===== src/rtl/seq_serializer.sv =====
// seq_serializer: parallel-in / serial-out stage that feeds a bit-serial
// consumer (the sequence detector's x input), one bit per clock.
//
// Ports:
//   clk, rst     - clock; asynchronous active-high reset
//   din          - WIDTH-bit word to serialize
//   din_valid    - din holds a word to transfer
//   din_ready    - one-word holding buffer can take a word
//   x_out        - serial bit (IDLE_BIT when no word is being shifted)
//   x_valid      - x_out carries a data bit
//   frame_start  - x_out carries the first bit of a word
//   busy         - shifter active or holding buffer occupied
//
// A word waits in `hold` until the shifter is idle or presenting the last bit
// of the current word, so a continuous source yields a gapless stream.
module seq_serializer #(
  parameter int WIDTH     = 8,
  parameter bit MSB_FIRST = 1'b1,
  parameter bit IDLE_BIT  = 1'b0
) (
  input  logic             clk,
  input  logic             rst,
  input  logic [WIDTH-1:0] din,
  input  logic             din_valid,
  output logic             din_ready,
  output logic             x_out,
  output logic             x_valid,
  output logic             frame_start,
  output logic             busy
);
  localparam int CW = $clog2(WIDTH);

  typedef enum logic {IDLE, SHIFT} state_t;

  state_t           state;
  logic [WIDTH-1:0] hold;
  logic             hold_full;
  logic [WIDTH-1:0] sh;
  logic [WIDTH-1:0] sh_nx;
  logic [CW-1:0]    cnt;
  logic             accept;
  logic             load;

  assign din_ready = !hold_full && !rst;
  assign busy      = (state == SHIFT) || hold_full;
  assign accept    = din_valid && din_ready;
  // cnt==0 in SHIFT means the last bit is on x_out: reload without a gap.
  assign load      = hold_full && ((state == IDLE) || (cnt == '0));
  assign sh_nx     = MSB_FIRST ? (sh << 1) : (sh >> 1);

  always_ff @(posedge clk or posedge rst) begin
    if (rst) begin
      state       <= IDLE;
      hold        <= '0;
      hold_full   <= 1'b0;
      sh          <= '0;
      cnt         <= '0;
      x_out       <= IDLE_BIT;
      x_valid     <= 1'b0;
      frame_start <= 1'b0;
    end else begin
      if (load) begin
        sh          <= hold;
        cnt         <= CW'(WIDTH - 1);
        x_out       <= MSB_FIRST ? hold[WIDTH-1] : hold[0];
        x_valid     <= 1'b1;
        frame_start <= 1'b1;
        state       <= SHIFT;
      end else if (state == SHIFT && cnt != '0) begin
        sh          <= sh_nx;
        x_out       <= MSB_FIRST ? sh_nx[WIDTH-1] : sh_nx[0];
        cnt         <= cnt - 1'b1;
        frame_start <= 1'b0;
      end else if (state == SHIFT) begin
        state       <= IDLE;
        x_out       <= IDLE_BIT;
        x_valid     <= 1'b0;
        frame_start <= 1'b0;
      end

      // accept and load are exclusive (ready needs an empty buffer, load a
      // full one), but accept is given priority so hold_full stays set if
      // both ever coincide.
      if (accept) begin
        hold      <= din;
        hold_full <= 1'b1;
      end else if (load) begin
        hold_full <= 1'b0;
      end
    end
  end
endmodule


===== config.mk =====
export PLATFORM = ihp-sg13g2
export DESIGN_NAME = seq_serializer
export DESIGN_NICKNAME = d
export VERILOG_FILES = /design/src/rtl/seq_serializer.sv
export SDC_FILE = /design/constraint.sdc
export NUM_CORES = 1
export LEC_CHECK = 0
export BUFFER_PORTS_ARGS = -buffer_cell sg13g2_buf_4
export CORE_AREA = 18 18 81 84
export DETAILED_ROUTE_END_ITERATION = 12
export DIE_AREA = 0 0 99 102
export PLACE_DENSITY = 0.73
export SETUP_SLACK_MARGIN = 0.05
export SYNTH_ARGS = -nofsm -noshare
export SYNTH_HDL_FRONTEND = slang
export SYNTH_SLANG_ARGS = --single-unit
export TNS_END_PERCENT = 20

===== constraint.sdc =====
create_clock -name clk -period 0.9 [get_ports clk]
set_input_delay 0 -clock clk [delete_from_list [all_inputs] [get_ports clk]]
set_output_delay 0 -clock clk [all_outputs]
set_load 0.05 [all_outputs]

==> results.json, run 1 <==
{
  "peakVddDrop_mv": 15.9,
  "wl_um": 2820,
  "multi_input_area_um2": 631,
  "worstPathRequired_ns": 0.99,
  "crit_type": "reg2reg",
  "grt_pass1_vias": 735,
  "path_max_fanout": 6,
  "worst_slew_pin_slew_ns": 0.225,
  "powerDensity_nw_per_um2": 1640,
  "die_y_um": 102,
  "synth_seq_cells": 23,
  "cp_slowest_stage_delay_ns": 0.22,
  "worstSetupStartpointType": "flip-flop",
  "period_needed_ns": 0.864,
  "ioPinCount": 16,
  "dieArea_um2": 10100,
  "crit_slowest_cell": "dfrbpq_1",
  "yosys_warnings": 1,
  "drt_pass1_iterations": 4,
  "drive_gt1_frac": 0.244,
  "r2r-start": "cnt[1]",
  "seq_area_um2": 1130,
  "place_area_um2": 2090,
  "fin_area_um2": 2340,
  "cts_root_buf": "buf_2",
  "syn_area_per_cell_um2": 22.5,
  "fin_nets": 135,
  "rrSetupSlack_ns": 0.04,
  "fp.coreArea_um2": 4010,
  "p_leak_nw": 122,
  "dpl.cell_count": 103,
  "finalSetupViolations": 0,
  "grt_usage": 0.0439,
  "holdPathStages": 3,
  "finalCritPeriodShare": 0.960,
  "drt_iter0_markers": 57,
  "r2r_cells": 4,
  "netlist_area_um2": 1850,
  "ys_seq_area_frac": 0.611,
  "synth_top_area_share": 0.611,
  "hold_start": "din_valid",
  "grt_setup_unrepaired": "yes",
  "syn-num-nets": 93,
  "dp_hpwl_um": 2030,
  "layout_setup_ws_ns": 0.0364,
  "synthTopCellsByArea": "dfrbpq_1 (61%), mux2_1 (21%), o21ai_1 (2.5%)",
  "n_tap_cell": 0,
  "io_buffers": 15,
  "hold_end": "hold[7]",
  "clock.fmax_mhz": 1160,
  "diodes": 0,
  "route.detailed.wl_per_inst_um": 22.9,
  "finalWeightedCongestion": 0.456,
  "fp-row-count": 17,
  "chipWidth_um": 99,
  "synth_ff_type": "dfrbpq_1",
  "htreeDepth": 2,
  "cp.arrival_ns": 0.95,
  "grt_max_degree": 9,
  "antenna_found_initial": 0,
  "cts_max_path_buffers": 2,
  "ys_types": 19,
  "final_util": 0.584,
  "timing.critical_path.to_type": "flip-flop",
  "finalPower_mw": 3.84,
  "clk_latency_ns": 0.20,
  "via_count": 699,
  "cts.sinks": 23,
  "finalMaxSlewViolations": 0,
  "drv_fanout": 0,
  "r2r-end": "sh[6]",
  "holdWs_ns": 0.0634,
  "hold_viol": 0,
  "yosysMostFrequentCell": "dfrbpq_1",
  "synth_commonest_cells": "dfrbpq_1 (23), mux2_1 (21), inv_1 (7)",
  "cts_buffers": 5,
  "overflow": 0,
  "clkTransAtPathRegs_ns": 0.06,
  "initial_core_util": 0.460,
  "cp_cell_sequence": "or3_1 -> nand2_2 -> buf_4 -> mux2_1",
  "slew_headroom": 0.910,
  "drv_cap": 0,
  "area_growth_pct": 26.9,
  "synthCells": 82,
  "synth_area_leader_cell": "dfrbpq_1",
  "skew_ns": 0.00685,
  "instances_no_fill": 123,
  "antenna_left": 0,
  "cts_tree": "done",
  "viasPerCell": 5.68,
  "hp-class": "in2reg",
  "path_delay_family": "simple AND/OR/NAND/NOR gates",
  "crit_buf_inv": 1,
  "fin_setup_tns_ns": 0,
  "dp_slack_ns": 0.0342,
  "detail_route.drc_violations": 0,
  "n_fill_cell": 207,
  "grt_pass1_wl_um": 4690,
  "outcome": "finished, final reports clean"
}
state kept, by name, indices dropped and copies added, names as in the netlist:
name / count
cnt: 3
hold_full: 1
hold: 8
sh: 7
x_valid: 1
x_out: 1
frame_start: 1
state: 1
worst register-to-register path: stages (launching register included):
cell and delay [ns]:
dfrbpq_1 0.22, or3_1 0.19, nand2_2 0.08, buf_4 0.11, mux2_1 0.15
report_power, final:
part           internal, mW  switching [mW]
clock network         0.114           0.208
registers              2.00           0.169
logic                 0.758           0.586
layout by cell type (no fill, tap or decap):
cell and count:
a21o_1 1, a21oi_1 2, a22oi_1 3, and2_1 3, buf_1 10, buf_2 8, buf_4 18, dfrbpq_1 22
dfrbpq_2 1, dlygate4sd3_1 8, inv_1 7, inv_2 1, mux2_1 21, nand2_1 4, nand2_2 1, nand2b_1 1
nand3_1 1, nor2_1 2, nor2_2 1, nor3_1 1, o21ai_1 5, or2_1 1, or3_1 1
metal layers:
layer / GRT usage / wire length [um]
Metal3: 0.0658 / 1160
Metal4: 0 / 26
Metal5: 0 / 0
Metal2: 0.115 / 1640
worst max-delay path by stage:
stage              start  cells after the start  slack [ns]   endpoint
2_1_floorplan  hold_full                      4        0.06    hold[0]
3_5_place_dp   hold_full                      4        0.03      x_out
3_3_place_gp   hold_full                      4        0.05      x_out
6_report          cnt[1]                      4        0.04      sh[6]
4_1_cts           cnt[1]                      4        0.02  hold_full
5_1_grt           cnt[1]                      4       0.004      sh[3]
cells by family (layout without fill, tap and decap cells):
logic type,after synthesis,count (layout),share of synthesized area
flip-flops,23,23,0.611
multiplexers,21,21,0.207
AND/OR/NAND/NOR,16,16,0.0747
AO/OA/AOI/OAI,11,11,0.0589
buffers and inverters,11,52,0.0492
layout make-up:
type,count,area share
clock inverters,1,0.00232
repair buffers,39,0.210
clock buffers,5,0.0194
inverters,7,0.0170
flip-flops and latches,23,0.482
multi-input cells,48,0.270
what timing repair did:
item                       CTS  global route
setup buffers                0             6
hold endpoints to repair     8             0
gates resized for setup      1             3
setup endpoints to repair   11            14
hold buffers                 8             0
gates cloned                 0             0
pin swaps                    0             1
(Power assumes the default switching activity.)
==> inputs of run 2 (changes only) <==
- MAX_ROUTING_LAYER: default -> Metal4
==> run 2 against run 1 <==
Against the previous run:
- register-to-register slack barely moved
- via count shrank 2.1%
- clock skew rose by 0.0019 ns
- worst hold slack better by 0.0017 ns
- utilization unchanged
- highest routed layer is now Metal3
==> results.json, run 2 (synthesis results as in run 1) <==
{
  "outcome": "finished, final reports clean",
  "die_y_um": 102,
  "cts_tree": "done",
  "timing.critical_path.to_type": "flip-flop",
  "dp_hpwl_um": 2030,
  "diodes": 0,
  "hold_start": "din_valid",
  "finalWeightedCongestion": 0.560,
  "drt_iter0_markers": 46,
  "fin_setup_tns_ns": 0,
  "antenna_found_initial": 0,
  "cp_slowest_stage_delay_ns": 0.22,
  "grt_max_degree": 9,
  "dp_slack_ns": 0.0342,
  "io_buffers": 15,
  "cp.arrival_ns": 0.95,
  "htreeDepth": 2,
  "hp-class": "in2reg",
  "drt_pass1_iterations": 3,
  "drv_fanout": 0,
  "detail_route.drc_violations": 0,
  "viasPerCell": 5.56,
  "final_common_cell": "dfrbpq_1",
  "r2r-start": "cnt[1]",
  "grt_setup_unrepaired": "yes",
  "period_needed_ns": 0.865,
  "path_delay_family": "simple AND/OR/NAND/NOR gates",
  "crit_buf_inv": 1,
  "initial_core_util": 0.460,
  "finalSetupViolations": 0,
  "worstPathRequired_ns": 0.98,
  "peakVddDrop_mv": 16.0,
  "overflow": 0,
  "p_leak_nw": 122,
  "largest_reg_flops": 8,
  "top_register": "hold",
  "finalCritPeriodShare": 0.962,
  "wl_um": 2800,
  "clock.fmax_mhz": 1160,
  "reg_top3": "hold: 8 flops, sh: 7 flops, cnt: 3 flops",
  "final_util": 0.584,
  "cts_root_buf": "buf_2",
  "area_growth_pct": 26.9,
  "route.detailed.wl_per_inst_um": 22.8,
  "cts.sinks": 23,
  "grt_pass1_wl_um": 4710,
  "grt_pass1_vias": 738,
  "startpoint": "cnt[1]",
  "clkTransAtPathRegs_ns": 0.06,
  "drv_cap": 0,
  "clk_latency_ns": 0.20,
  "finalPower_mw": 3.84,
  "crit_type": "reg2reg",
  "fin_nets": 135,
  "drive_gt1_frac": 0.244,
  "mostFrequentLayoutCells": "dfrbpq_1 (22), mux2_1 (21), buf_4 (18)",
  "powerDensity_nw_per_um2": 1640,
  "layout_setup_ws_ns": 0.0346,
  "finalMaxSlewViolations": 0,
  "cts_buffers": 5,
  "cts_max_path_buffers": 2,
  "fp.coreArea_um2": 4010,
  "crit_slowest_cell": "dfrbpq_1",
  "cp_cell_sequence": "or3_1 -> nand2_2 -> buf_4 -> mux2_1",
  "worst_slew_pin_slew_ns": 0.229,
  "n_tap_cell": 0,
  "fp-row-count": 17,
  "grt_usage": 0.0609,
  "worstSetupStartpointType": "flip-flop",
  "slew_headroom": 0.909,
  "antenna_left": 0,
  "chipWidth_um": 99,
  "dieArea_um2": 10100,
  "skew_ns": 0.00877,
  "via_count": 684,
  "ioPinCount": 16,
  "path_max_fanout": 6,
  "hold_viol": 0
}
run 2: cell counts in the layout (fill, tap and decap cells not counted):
No cell type changed its count.
run 2: metal layers:
metal,GRT usage,routed length (um)
Metal2,0.116,1640
Metal3,0.0654,1160
Metal4,0,0
Metal5,-,0
run 2: timing repair:
action                                  CTS  global route
resized for setup                         1             3
hold buffers                              8             0
pin swaps                                 0             1
hold endpoints to repair                  8             0
endpoints found under the setup margin   11            14
setup buffers                             0             6
run 2: stage by stage:
step           instance area [um^2]  hold slack (ns)  instances
2_1_floorplan                  1850           0.0694         82
3_3_place_gp                   2090            0.196        103
3_5_place_dp                   2090            0.196        103
4_1_cts                        2280           0.0590        117
5_1_grt                        2340           0.0502        123
6_report                       2340           0.0651        123
run 2: path summary, 6_finish.rpt:
| check | endpoint | slack (ns) | cells after the start |
|---|---|---|---|
| max reg2reg | sh[6] | 0.03 | 4 |
| max | sh[6] | 0.03 | 4 |
| min | hold[7] | 0.07 | 3 |
| max in group asynchronous | cnt[1] | 0.60 | 3 |
| min in group asynchronous | hold[6] | 0.22 | 3 |
| min reg2reg | frame_start | 0.30 | 2 |
run 2: final cells by class:
class / count / area [um^2]
clock inverters: 1 / 5.44
clock buffers: 5 / 45.4
multi-input cells: 48 / 631
repair buffers: 39 / 492
flip-flops and latches: 23 / 1130
fillers: 207 / 1670
inverters: 7 / 39.9
run 2: worst reg2reg max path, stage delays in order, from the launching register on:
cell      delay [ns]
dfrbpq_1        0.22
or3_1           0.19
nand2_2         0.08
buf_4           0.11
mux2_1          0.15
run 2: power breakdown:
part / internal, mW / switching, mW / total [mW]
clock: 0.114 / 0.208 / 0.323
combinational: 0.757 / 0.582 / 1.34
sequential: 2.00 / 0.172 / 2.17
total: 2.87 / 0.963 / 3.84
==> inputs of run 3 (changes only) <==
- CTS_BUF_LIST: default -> sg13g2_buf_16
==> run 3 against run 2 <==
Against the previous run:
- critical path type unchanged
- largest cell class unchanged
- critical path depth unchanged
- design area increased by 1.2%
- die area did not move
- via count shrank 4.1%
==> results.json, run 3 (synthesis results as in run 1) <==
{
  "ioPinCount": 16,
  "peakVddDrop_mv": 60.8,
  "period_needed_ns": 0.865,
  "cts_buffers": 5,
  "hold_start": "din[4]",
  "worstSetupStartpointType": "flip-flop",
  "grt_pass1_vias": 707,
  "area_growth_pct": 28.5,
  "io_buffers": 15,
  "overflow": 0,
  "place_area_um2": 2090,
  "cts_tree": "done",
  "cts_max_path_buffers": 2,
  "powerDensity_nw_per_um2": 1930,
  "skew_ns": 0.00124,
  "slew_headroom": 0.910,
  "rrSetupSlack_ns": 0.04,
  "dp_slack_ns": 0.0342,
  "drt-metal2-wl_um": 1640,
  "timing.critical_path.to_type": "flip-flop",
  "drt_iter0_markers": 28,
  "drv_cap": 0,
  "via_count": 656,
  "dieArea_um2": 10100,
  "worstPathRequired_ns": 0.91,
  "wl_metal4_um": 2,
  "r2r-start": "cnt[1]",
  "clkTransAtPathRegs_ns": 0.02,
  "cts_root_buf": "buf_16",
  "hp-class": "in2reg",
  "grt_max_degree": 9,
  "clk_latency_ns": 0.13,
  "diodes": 0,
  "startpoint": "cnt[1]",
  "grt_pass1_wl_um": 4590,
  "n_fill_cell": 199,
  "chipWidth_um": 99,
  "clock.fmax_mhz": 1160,
  "fin_area_um2": 2370,
  "route.detailed.wl_per_inst_um": 24.6,
  "grt_setup_unrepaired": "yes",
  "fp.coreArea_um2": 4010,
  "p_leak_nw": 123,
  "finalSetupViolations": 0,
  "top_register": "hold",
  "hold_buffers": 0,
  "wl_um": 2810,
  "cp.arrival_ns": 0.88,
  "drt_pass1_iterations": 4,
  "outcome": "finished, final reports clean",
  "fin_nets": 126,
  "worst_slew_pin_slew_ns": 0.225,
  "crit_type": "reg2reg",
  "largest_reg_flops": 8,
  "mostFrequentLayoutCells": "dfrbpq_1 (23), mux2_1 (21), buf_4 (16)",
  "detail_route.drc_violations": 0,
  "path_max_fanout": 6,
  "die_y_um": 102,
  "multi_input_area_um2": 631,
  "grt_usage": 0.0595,
  "final_common_cell": "dfrbpq_1",
  "wl_metal3_um": 1170,
  "finalWeightedCongestion": 0.560,
  "finalMaxSlewViolations": 0,
  "layout_setup_ws_ns": 0.0353,
  "viasPerCell": 5.75,
  "reg_top3": "hold: 8 flops, sh: 7 flops, cnt: 3 flops",
  "finalCritPeriodShare": 0.961,
  "initial_core_util": 0.460,
  "antenna_left": 0,
  "n_tap_cell": 0,
  "drive_gt1_frac": 0.246,
  "antenna_found_initial": 0,
  "dp_hpwl_um": 2030,
  "cts.sinks": 23,
  "drv_fanout": 0,
  "htreeDepth": 2,
  "fp-row-count": 17,
  "seq_area_um2": 1130,
  "hold_viol": 0
}
-- run 3: cell types whose count changed in the layout (fill, tap and decap cells not counted), sizes merged --
cell,before,now
dlygate4sd3,8,0
buf,36,35
-- run 3: critical path, cell delays in order (launching register included) --
cell and delay, ns:
dfrbpq_1 0.20, or3_1 0.19, nand2_2 0.09, buf_2 0.11, mux2_1 0.16
-- run 3: area by class of cell --
class                   count  share of cell area
clock buffers               5              0.0956
clock inverters             1             0.00230
inverters                   7              0.0168
multi-input cells          48               0.266
flip-flops and latches     23               0.475
repair buffers             30               0.144
-- run 3: metrics by stage --
step           total power [mW]  utilization  std cells  TNS (ns)  hold WS (ns)
6_report                   4.58        0.591        114         0        0.0586
5_1_grt                    4.82        0.591        114   -0.0218        0.0521
4_1_cts                    4.52        0.582        110         0        0.0527
3_5_place_dp               3.38        0.522        103         0         0.196
3_3_place_gp               3.32        0.522        103         0         0.196
2_1_floorplan              3.08            -         82         0        0.0694
-- run 3: per-layer routing --
layer	vias to the layer above	share of wire	track usage
Metal5	-	0	-
Metal4	0	0.00071	0
Metal3	2	0.42	0.0650
Metal2	292	0.58	0.112
Metal1	362	-	-
-- run 3: timing repair --
action                                  CTS  global route
endpoints found under the setup margin    9             9
gates resized for setup                   0             2
pin swaps                                 1             0
setup buffers                             1             4
-- run 3: path summary, 6_finish.rpt --
check	cells after the start	end
worst max register to register	4	sh[5]
worst max-delay path	4	sh[5]
min in group asynchronous	3	hold[6]
worst min register to register	2	frame_start
worst min-delay path	2	hold[4]
max in group asynchronous	3	cnt[1]
-- run 3: where the power goes --
group / internal [mW] / switching, mW
Sequential: 2.02 / 0.173
Combinational: 0.700 / 0.581
Clock: 0.811 / 0.301
